==> src/rtl/clk_div_pkg.sv <==
// Shared types and constants for the clock divider and its upstream ramp controller.
package clk_div_pkg;

  localparam int unsigned DIV_WIDTH_DEFAULT = 4;

  typedef enum logic [1:0] {
    IDLE   = 2'd0,
    RAMP   = 2'd1,
    SETTLE = 2'd2
  } ramp_state_e;

endpackage

==> src/rtl/clk_div_ramp.sv <==
// Walks the divider's div value toward a requested target one step per dwell
// period, then waits one more dwell period before pulsing done_o.
module clk_div_ramp
  import clk_div_pkg::*;
#(
  parameter int unsigned DIV_WIDTH   = DIV_WIDTH_DEFAULT,
  parameter int unsigned STEP_CYCLES = 16,
  parameter int unsigned RESET_DIV   = 0
) (
  input  logic                 clk_i,
  input  logic                 arst_ni,
  input  logic [DIV_WIDTH-1:0] tgt_div_i,
  input  logic                 tgt_valid_i,
  output logic                 tgt_ready_o,
  input  logic                 abort_i,
  output logic [DIV_WIDTH-1:0] div_o,
  output logic                 busy_o,
  output logic                 done_o,
  output logic [1:0]           state_o
);

  localparam int unsigned          CNT_W    = (STEP_CYCLES > 1) ? $clog2(STEP_CYCLES) : 1;
  localparam logic [CNT_W-1:0]     CNT_LAST = CNT_W'(STEP_CYCLES - 1);
  localparam logic [CNT_W-1:0]     CNT_ONE  = CNT_W'(1);
  localparam logic [DIV_WIDTH-1:0] DIV_RST  = DIV_WIDTH'(RESET_DIV);
  localparam logic [DIV_WIDTH-1:0] DIV_ONE  = DIV_WIDTH'(1);

  ramp_state_e          r_state;
  ramp_state_e          w_state_nxt;
  logic [CNT_W-1:0]     r_cnt;
  logic [CNT_W-1:0]     w_cnt_nxt;
  logic [DIV_WIDTH-1:0] r_tgt;
  logic [DIV_WIDTH-1:0] w_tgt_nxt;
  logic [DIV_WIDTH-1:0] r_div;
  logic [DIV_WIDTH-1:0] w_div_nxt;
  logic [DIV_WIDTH-1:0] w_div_step;
  logic                 r_done;
  logic                 w_done_nxt;
  logic                 w_cnt_last;

  // Handshake: a request transfers on the clk_i edge where tgt_valid_i and
  // tgt_ready_o are both high; ready is high exactly while in IDLE, so a
  // requester holding valid during a ramp is taken on the first IDLE cycle.
  assign tgt_ready_o = (r_state == IDLE);
  assign busy_o      = (r_state == RAMP) || (r_state == SETTLE);
  assign done_o      = r_done;
  assign div_o       = r_div;
  assign state_o     = r_state;

  assign w_cnt_last = (r_cnt == CNT_LAST);
  assign w_div_step = (r_tgt > r_div) ? (r_div + DIV_ONE) : (r_div - DIV_ONE);

  always_ff @(posedge clk_i or negedge arst_ni) begin
    if (!arst_ni) begin
      r_state <= IDLE;
      r_cnt   <= '0;
      r_tgt   <= DIV_RST;
      r_div   <= DIV_RST;
      r_done  <= 1'b0;
    end else begin
      r_state <= w_state_nxt;
      r_cnt   <= w_cnt_nxt;
      r_tgt   <= w_tgt_nxt;
      r_div   <= w_div_nxt;
      r_done  <= w_done_nxt;
    end
  end

  always_comb begin
    w_state_nxt = r_state;
    w_cnt_nxt   = r_cnt;
    w_tgt_nxt   = r_tgt;
    w_div_nxt   = r_div;
    w_done_nxt  = 1'b0;
    unique case (r_state)
      IDLE: begin
        if (tgt_valid_i) begin
          w_tgt_nxt = tgt_div_i;
          w_cnt_nxt = '0;
          if (tgt_div_i == r_div) begin
            w_done_nxt = 1'b1;
          end else begin
            w_state_nxt = RAMP;
          end
        end
      end
      RAMP: begin
        // Abort has priority over a step falling on the same edge.
        if (abort_i) begin
          w_state_nxt = IDLE;
          w_cnt_nxt   = '0;
        end else if (w_cnt_last) begin
          w_div_nxt = w_div_step;
          w_cnt_nxt = '0;
          if (w_div_step == r_tgt) begin
            w_state_nxt = SETTLE;
          end
        end else begin
          w_cnt_nxt = r_cnt + CNT_ONE;
        end
      end
      SETTLE: begin
        if (abort_i) begin
          w_state_nxt = IDLE;
          w_cnt_nxt   = '0;
        end else if (w_cnt_last) begin
          w_state_nxt = IDLE;
          w_cnt_nxt   = '0;
          w_done_nxt  = 1'b1;
        end else begin
          w_cnt_nxt = r_cnt + CNT_ONE;
        end
      end
      default: begin
        w_state_nxt = IDLE;
        w_cnt_nxt   = '0;
      end
    endcase
  end

endmodule

==> config.mk <==
export PLATFORM = ihp-sg13g2
export DESIGN_NAME = clk_div_ramp
export DESIGN_NICKNAME = d
export VERILOG_FILES = /design/src/rtl/clk_div_pkg.sv /design/src/rtl/clk_div_ramp.sv
export SDC_FILE = /design/constraint.sdc
export NUM_CORES = 1
export LEC_CHECK = 0
export BUFFER_PORTS_ARGS = -buffer_cell sg13g2_buf_2
export CAP_MARGIN = 20
export CORE_MARGIN = 20
export CORE_UTILIZATION = 45
export CTS_CLUSTER_SIZE = 6
export DETAILED_ROUTE_END_ITERATION = 8
export PLACE_DENSITY = 0.66
export SYNTH_ARGS = -nofsm -noshare
export SYNTH_HDL_FRONTEND = slang
export SYNTH_SLANG_ARGS = --single-unit
==> constraint.sdc <==
create_clock -name clk_i -period 2.54 [get_ports clk_i]
set_clock_uncertainty 0.1 [all_clocks]
set_input_delay 0.508 -clock clk_i [delete_from_list [all_inputs] [get_ports clk_i]]
set_output_delay 0.508 -clock clk_i [all_outputs]
set_load 0.1 [all_outputs]
==> results of run 1 <==
cells in the mapped netlist:
| cell | number | area [um2] |
|---|---|---|
| nor3_1 | 5 | 45.36 |
| xor2_1 | 8 | 116.1 |
| nand2b_1 | 7 | 63.50 |
| a221oi_1 | 2 | 29.03 |
| a21oi_1 | 6 | 54.43 |
| nand2_1 | 8 | 58.06 |
| nand3_1 | 3 | 27.22 |
| xnor2_1 | 4 | 58.06 |
| nor2b_2 | 2 | 25.40 |
| buf_4 | 1 | 14.52 |
| mux2_1 | 6 | 108.9 |
| and3_1 | 1 | 12.70 |
| o21ai_1 | 11 | 99.79 |
| and2_1 | 2 | 18.14 |
| nand3b_1 | 1 | 12.70 |
| inv_1 | 3 | 16.33 |
| a21o_1 | 3 | 38.10 |
| buf_8 | 3 | 70.76 |
| nor4_1 | 4 | 43.55 |
| a22oi_1 | 3 | 32.55 |
| nor2_1 | 13 | 94.35 |
| dfrbpq_1 | 15 | 734.8 |
| nor2b_1 | 8 | 72.58 |
| nand4_1 | 1 | 10.89 |
| a21oi_2 | 1 | 14.52 |
critical path, stage by stage, from the launching register on:
cell and delay [ps]:
dfrbpq_1 290, buf_1 180, nor3_1 70, a221oi_1 160, nand3b_1 190, xor2_1 170, a21oi_2 100, mux2_1 170
sequential cells by signal (all words and copies together) (netlist names):
signal,count
r_tgt,4
div_o,4
r_cnt,4
done_o,1
state_o,2
power by group through the flow:
stage,Clock (uW),Combinational [uW],Sequential [uW]
3_5_place_dp,0,435,473
4_1_cts,98.6,437,468
2_1_floorplan,0,309,510
3_3_place_gp,0,432,472
5_1_grt,111,468,475
6_report,96.2,437,468
worst paths after layout:
check | start | end | slack (ps) | depth (start not counted)
max in group asynchronous | arst_ni | r_tgt[0] | 1540 | 2
worst min-delay path | r_cnt[2] | r_cnt[2] | 230 | 1
worst min register to register | r_cnt[2] | r_cnt[2] | 230 | 1
worst max-delay path | div_o[0] | state_o[0] | 990 | 7
min in group asynchronous | arst_ni | div_o[1] | 470 | 1
worst max register to register | div_o[0] | state_o[0] | 990 | 7
layer usage:
layer	wire length, um	share of wire (%)	track usage [%]
Metal5	0	0	0
Metal4	36	1.1	0
Metal3	1603	47	7.401
Metal2	1770	52	11.36
through the flow:
step	setup WS [ps]	std cells	util [%]	power (uW)	hold slack, ps
2_1_floorplan	227.0	121	-	819.0	185.5
3_3_place_gp	946.9	138	50.61	903.5	208.5
3_5_place_dp	876.6	138	50.61	907.5	211.1
4_1_cts	1003	144	51.91	1004	225.8
5_1_grt	858.4	144	51.91	1055	251.7
6_report	992.6	144	51.91	1001	229.4
cell type report:
type | instances | area [um2]
repair buffers | 21 | 181.4
clock buffers | 5 | 45.36
fillers | 232 | 1871
clock inverters | 1 | 5.443
multi-input cells | 99 | 1036
flip-flops and latches | 15 | 734.8
inverters | 3 | 16.33
cells by family (layout without fill, tap and decap cells):
kind of cell	after synthesis	count (layout)	synth area share (%)
and+or+nand+nor	55	55	25.87
xor gates and xnor gates	12	12	9.303
AOI/OAI and AO/OA	26	26	14.34
DFF	15	15	39.25
buffers and inverters	7	30	5.427
muxes	6	6	5.814
==> impl_metrics.toml, run 1 <==
[clock_network]
htree_levels = 2
ctsHoldBuffers = 0
clock-sinks = 15
postCtsSetupRepairBufs = 0
cts_tree = "built"
insertion_delay_ps = 190
numCtsBuffers = 5
cts_resized = 0
cts_max_path_buffers = 2
clk_pin_slew_ps = 60
root_buffer = "buf_2"

[die]
die_h_um = 104.5
tapCellCount = 0
die_area_um2 = 10920
num_rows = 16
num_io_pins = 17
die_width_um = 104.5
start_util_pct = 48.13
core-area_um2 = 3890

[flow_run]
cap_violations = 0

[sta]
fin_tns_setup_ps = 0
max_freq_mhz = 646.3
fin_crit_sh_pct = 60.92
hold_viol_final = 0
post-route-min-period_ps = 1547
finalSetupViolations = 0
rsz0062_at_grt = "false"
slew_headroom_pct = 85.86
drv_fanout = 0
final-max-slew-violation-count = 0
worst_pin_slew_ps = 354.5

[power]
peakVddDrop_uv = 7216
p_switching_uw = 403.1
p_int_uw = 597.4
pwr-share-seq_pct = 46.7
p_comb_share_pct = 43.7
switching_share_pct = 40.28
leakagePower_uw = 0.1250
power_density_nw_per_um2 = 495.5
p_clk_share_pct = 9.6

[yosys]
yosysSeqAreaShare_pct = 39.25
syn_avg_cell_area_um2 = 15.47
netlist_instances = 121
synth_seq_cells = 15
synth_cell_types = 25
yosys_warnings = 1
netlist_area_um2 = 1872
syn-num-nets = 129

[placed_design]
gp_congestion = 0.5394
place_area_um2 = 1969
port_buffers = 16
dp_hpwl_mm = 2.648

[global_routing]
grt_max_degree = 9
grt.total_usage_pct = 4.561
grt_pass1_vias = 875
antenna_found_initial = 0
grt_pass1_wl_mm = 5.356
grt_overflow = 0

[detailed_routing]
final_antenna_net_count = 0
finalWirelength_mm = 3.410
firstDrtPassIters = 4
drc = 0
drt_iter0_drc = 56
via_count = 889
viasPerCell = 6.174
post_drt_wl_per_cell_um = 23.68

[critical_path]
required_ps = 2510
start_kind = "flop"
path_class = "reg2reg"
cp-end-kind = "flop"
critPathArrivalTime_ps = 1510
cp_max_fo = 8

[finish]
layout-drive-gt1-share_pct = 16.67
antenna_cells = 0
final_nets = 153
final_common_cell = "buf_2"
mostFrequentLayoutCells = "buf_2 (21), dfrbpq_1 (15), nor2_1 (13)"
areaGrowthSynthToFinish_pct = 7.849
final_cell_area_um2 = 2019

[min_path]
min_path_type = "reg2reg"

[status]
status = "finished clean"
Power figures use the tool's default switching activity.
==> run 2, diff against run 1 <==
- clock period: 2.54 -> 1.47 ns (I/O delays scaled with it)
==> run 2 against run 1 <==
Against the previous run:
- combinational power up 91%
- via count up 5.6%
- core utilization up 3.5 points
- worst hold slack worse by 20 ps
- power up 82%
- largest power group is now combinational cells
- routed wire length up 6.9%
- sequential share of layout area down 1.8 points
- first-iteration DRC count up 41%
- flip-flop and latch count unchanged
- clock-buffer cell count up 2
- clock power up 94%
- non-clock buffer count up 9
==> impl_metrics.toml, run 2 (synthesis gave the netlist of run 1 again) <==
[status]
status = "finished clean"

[clock_network]
cts_tree = "built"
htree_levels = 2
cts_max_path_buffers = 2
clock-sinks = 15
insertion_delay_ps = 190
root_buffer = "buf_2"
ctsHoldBuffers = 0
numCtsBuffers = 5
clk_pin_slew_ps = 60

[global_routing]
grt_max_degree = 9
grt_pass1_wl_mm = 5.551
grt_overflow = 0
antenna_found_initial = 0
grt_pass1_vias = 898
grt.total_usage_pct = 4.764

[sta]
slew_headroom_pct = 88.11
finalSetupViolations = 0
fin_crit_sh_pct = 97.12
max_freq_mhz = 700.5
worst_pin_slew_ps = 298.1
hold_viol_final = 0
post-route-min-period_ps = 1428
drv_fanout = 0
setup_slack_ps = 42.38
final-max-slew-violation-count = 0

[finish]
final_common_cell = "buf_2"
antenna_cells = 0
areaGrowthSynthToFinish_pct = 15.12
final_cells = 155
final_nets = 162
mostFrequentLayoutCells = "buf_2 (23), buf_1 (14), nor2_1 (11), o21ai_1 (11), dfrbpq_1 (9)"
layout-drive-gt1-share_pct = 25.81
final_cell_area_um2 = 2156

[placed_design]
port_buffers = 16
dp_hpwl_mm = 2.825
place_area_um2 = 2029
dp.cells = 143
gp_congestion = 0.5163
place_ws_ps = 22.04

[detailed_routing]
firstDrtPassIters = 4
finalWirelength_mm = 3.644
drt_iter0_drc = 79
drc = 0
post_drt_wl_per_cell_um = 23.51
viasPerCell = 6.058
via_count = 939
final_antenna_net_count = 0

[die]
die_area_um2 = 10920
num_rows = 16
die_h_um = 104.5
num_io_pins = 17
start_util_pct = 48.13
core-area_um2 = 3890
die_width_um = 104.5
tapCellCount = 0

[critical_path]
cp_max_fo = 5
cpPeakStageDelay_ps = 220
cp-end-kind = "flop"
required_ps = 1450
cp.buffers_inverters = 0
start_kind = "flop"
crit_family = "simple AND/OR/NAND/NOR gates"
critPathArrivalTime_ps = 1410
critPathSlowestCell = "dfrbpq_2"
crit_chain = "nor2b_2 > nor3_1 > a221oi_1 > nand3b_1 > xor2_1 > a21oi_2 > mux2_1"
path_class = "reg2reg"

[power]
switching_share_pct = 40.27
leakagePower_uw = 0.1169
peakVddDrop_uv = 10840
p_int_uw = 1089
p_switching_uw = 734.0
pwr-share-seq_pct = 44.0
power_density_nw_per_um2 = 845.6
p_comb_share_pct = 45.8
p_clk_share_pct = 10.2

[flow_run]
cap_violations = 0

[min_path]
min_path_type = "in2reg"
==> run 2: cell types whose count changed in the layout (fill, tap and decap cells not counted), sizes merged <==
cell  before  now
buf       26   37
==> run 2: area by class of cell <==
type	count	area, um2
flip-flops and latches	15	745.7
multi-input cells	99	1078
clock buffers	7	59.88
repair buffers	30	250.4
inverters	3	16.33
clock inverters	1	5.443
fillers	229	1735
==> run 2: worst register-to-register path, stage by stage (launching register included) <==
cell and delay (ps):
dfrbpq_2 220, nor2b_2 160, nor3_1 70, a221oi_1 180
nand3b_1 190, xor2_1 160, a21oi_2 100, mux2_1 160
==> run 2: layer usage <==
layer	track usage, %	wire length [um]
Metal2	12.23	1928
Metal3	7.468	1580
Metal4	0	135
Metal5	0	0
==> run 2: what timing repair did <==
item	in CTS	in global routing
gates resized for setup	0	6
setup buffers	0	4
hold endpoints to repair	0	0
endpoints found under the setup margin	0	2
==> run 2: power groups by stage <==
stage	combinational, uW	clock, uW	sequential, uW
after floorplan	544	0	891
after global placement	790	0	807
after detailed placement	804	0	811
after CTS	808	188	801
after global routing	882	203	814
final	835	187	801
==> run 2: path summary, 6_finish.rpt <==
kind / from / to / slack, ps / cells after the start
max in group asynchronous: arst_ni / r_tgt[0] / 700 / 2
max: div_o[3] / state_o[0] / 40 / 7
min: tgt_div_i[1] / r_tgt[1] / 210 / 2
min reg2reg: div_o[3] / div_o[3] / 210 / 1
min in group asynchronous: arst_ni / r_cnt[2] / 260 / 1
max reg2reg: div_o[3] / state_o[0] / 40 / 7
==> run 2: stage by stage <==
step | hold slack, ps | setup TNS [ps] | total power, uW | utilization [%]
after floorplan | 185.2 | -2140 | 1436 | -
after global placement | 205.8 | 0 | 1597 | 52.15
after detailed placement | 201.3 | 0 | 1614 | 52.15
after CTS | 208.5 | 0 | 1797 | 53.82
after global routing | 203.0 | -15.49 | 1899 | 55.41
final | 209.4 | 0 | 1823 | 55.41
==> run 3, diff against run 2 <==
- ABC_AREA: default -> 1
- CORE_AREA: default -> 24 24 87 90
- CORE_MARGIN: 20 -> default
- CORE_UTILIZATION: 45 -> default
- DIE_AREA: default -> 0 0 111 114
- PLACE_DENSITY: 0.66 -> default
==> run 3 against run 2 <==
Against the previous run:
- the run now ends with setup timing unresolved
- clock power down 7%
- routed wire length down 2.2%
- global-route usage down 0.55 points
- register-to-register slack worse by 120 ps
- largest cell class unchanged
==> impl_metrics.toml, run 3 <==
[finish]
layout-drive-gt1-share_pct = 29.05
fin_util_pct = 57.01
mostFrequentLayoutCells = "buf_1 (29), buf_2 (24), inv_1 (18)"
multiInputGateArea_um2 = 860.0
areaGrowthSynthToFinish_pct = 28.36
fillerInstances = 232
seqCellArea_um2 = 749.3
final_common_cell = "buf_1"
final_nets = 187
final_cells = 179
antenna_cells = 0

[yosys]
yosys.area.top_type = "dfrbpq_1"
synth_flop_cell = "dfrbpq_1"
syn-num-nets = 134
yosys_warnings = 1
synth_seq_cells = 15
synthTopCellsByCount = "nand2_1 (22), inv_1 (21), nor2_1 (20)"
synth_cell_types = 19
yosys-top-cells-area = "dfrbpq_1 (44%), nand2_1 (9.5%), nor2_1 (8.6%)"
synth_top_area_share_pct = 43.50
synth.most_common_cell = "nand2_1"
netlist_area_um2 = 1689
syn_avg_cell_area_um2 = 13.41
yosysSeqAreaShare_pct = 43.50
netlist_instances = 126

[detailed_routing]
firstDrtPassIters = 4
finalWirelength_mm = 3.565
wl_metal2_mm = 2.123
final_antenna_net_count = 0
via_count = 932
drt_iter0_drc = 66
viasPerCell = 5.207
post_drt_wl_per_cell_um = 19.92
dr_wl_metal3_mm = 1.360
wl_metal4_um = 81
drc = 0

[clock_network]
cts_tree = "built"
insertion_delay_ps = 190
clock-sinks = 15
htree_levels = 2
ctsHoldBuffers = 0
clk_pin_slew_ps = 60
root_buffer = "buf_2"
cts_max_path_buffers = 2
numCtsBuffers = 5

[sta]
worst_pin_slew_ps = 358.3
holdWs_ps = 190.9
hold_viol_final = 0
fin_crit_sh_pct = 105.0
post-route-min-period_ps = 1544
drv_fanout = 0
finalSetupViolations = 2
rsz0062_at_grt = "true"
final-max-slew-violation-count = 0
fin_tns_setup_ps = -92.95
setup_slack_ps = -73.98
max_freq_mhz = 647.7
slew_headroom_pct = 85.71

[critical_path]
critPathArrivalTime_ps = 1510
cp_max_fo = 5
cp-end-kind = "flop"
required_ps = 1440
start_kind = "flop"
path_class = "reg2reg"
r2r_slack_ps = -70

[power]
peakVddDrop_uv = 5960
power_uw = 1883
power_density_nw_per_um2 = 868.5
leakagePower_uw = 0.1091

[global_routing]
grt_overflow = 0
antenna_found_initial = 0
grt_pass1_vias = 961
grt.total_usage_pct = 4.215
grt_max_degree = 9
grt_pass1_wl_mm = 5.788

[die]
num_rows = 16
die_width_um = 111
tapCellCount = 0
num_io_pins = 17
start_util_pct = 44.42
die_area_um2 = 12650
die_h_um = 114
core-area_um2 = 3803

[status]
violations = "setup timing"
status = "finished, violations left"

[flow_run]
cap_violations = 0

[placed_design]
port_buffers = 16
gp_congestion = 0.4771
dp_hpwl_mm = 2.604
dp.cells = 156

[min_path]
min_path_type = "in2reg"
[run 3: changes by cell type in the layout (fill, tap and decap cells not counted), sizes merged, moves of 8 or more]
cell | previous run | this run
nor2b | 10 | 2
nand2 | 8 | 24
nor2 | 13 | 21
inv | 4 | 22
buf | 37 | 53
[run 3: cell families after synthesis]
group                  count (synthesis)  share of synthesized area, %
buffers and inverters                 22                         8.163
AND/OR/NAND/NOR                       59                         27.93
flip-flops                            15                         43.50
XOR/XNOR                              12                         10.31
AO/OA/AOI/OAI                         18                         10.09
[run 3: worst max-delay path, stage by stage, from the launching register on]
cell and delay (ps):
dfrbpq_2 210, inv_4 40, nand2_2 40, nand2_2 60, nand2_2 40, nand2_2 50, nand2_2 80, buf_2 100
nand4_1 90, nand2_1 70, xnor2_1 120, xnor2_1 120, nand3_1 150, nand2_1 70, nand2_1 50, nand2_1 30
[run 3: area by class of cell]
type | instances | area share, %
Clock buffer | 6 | 2.427
Clock inverter | 1 | 0.2510
Inverter | 21 | 5.774
Multi-Input combinational cell | 89 | 39.67
Sequential cell | 15 | 34.56
Timing Repair Buffer | 47 | 17.32
[run 3: final timing paths]
check	start	end	depth (start not counted)
max in group asynchronous	arst_ni	r_cnt[0]	2
max reg2reg	r_tgt[1]	state_o[0]	15
max	r_tgt[1]	state_o[0]	15
min in group asynchronous	arst_ni	r_tgt[2]	1
min reg2reg	r_cnt[3]	r_cnt[3]	2
min	tgt_div_i[2]	r_tgt[2]	3
[run 3: stage by stage]
stage	setup slack [ps]	area, um2
after floorplan	-460.6	1713
after global placement	43.28	1945
after detailed placement	-34.52	1945
after CTS	-40.21	2136
after global routing	-224.0	2168
final	-73.98	2168
[run 3: per-layer routing]
metal,global-route usage [%],vias up,share of wire [%]
Metal3,5.797,16,38
Metal4,0,0,2.3
Metal1,-,511,-
Metal5,0,-,0
Metal2,11.92,405,60
[run 3: where the power goes]
| part | switching (uW) | internal, uW |
|---|---|---|
| logic | 628 | 318 |
| registers | 55.8 | 707 |
| clock network | 97.2 | 76.9 |
[run 3: repair_timing]
| action | 4_1_cts | 5_1_grt |
|---|---|---|
| endpoints found under the setup margin | 2 | 4 |
| pin swaps | 9 | 11 |
| setup buffers | 14 | 5 |
| resized for setup | 11 | 7 |
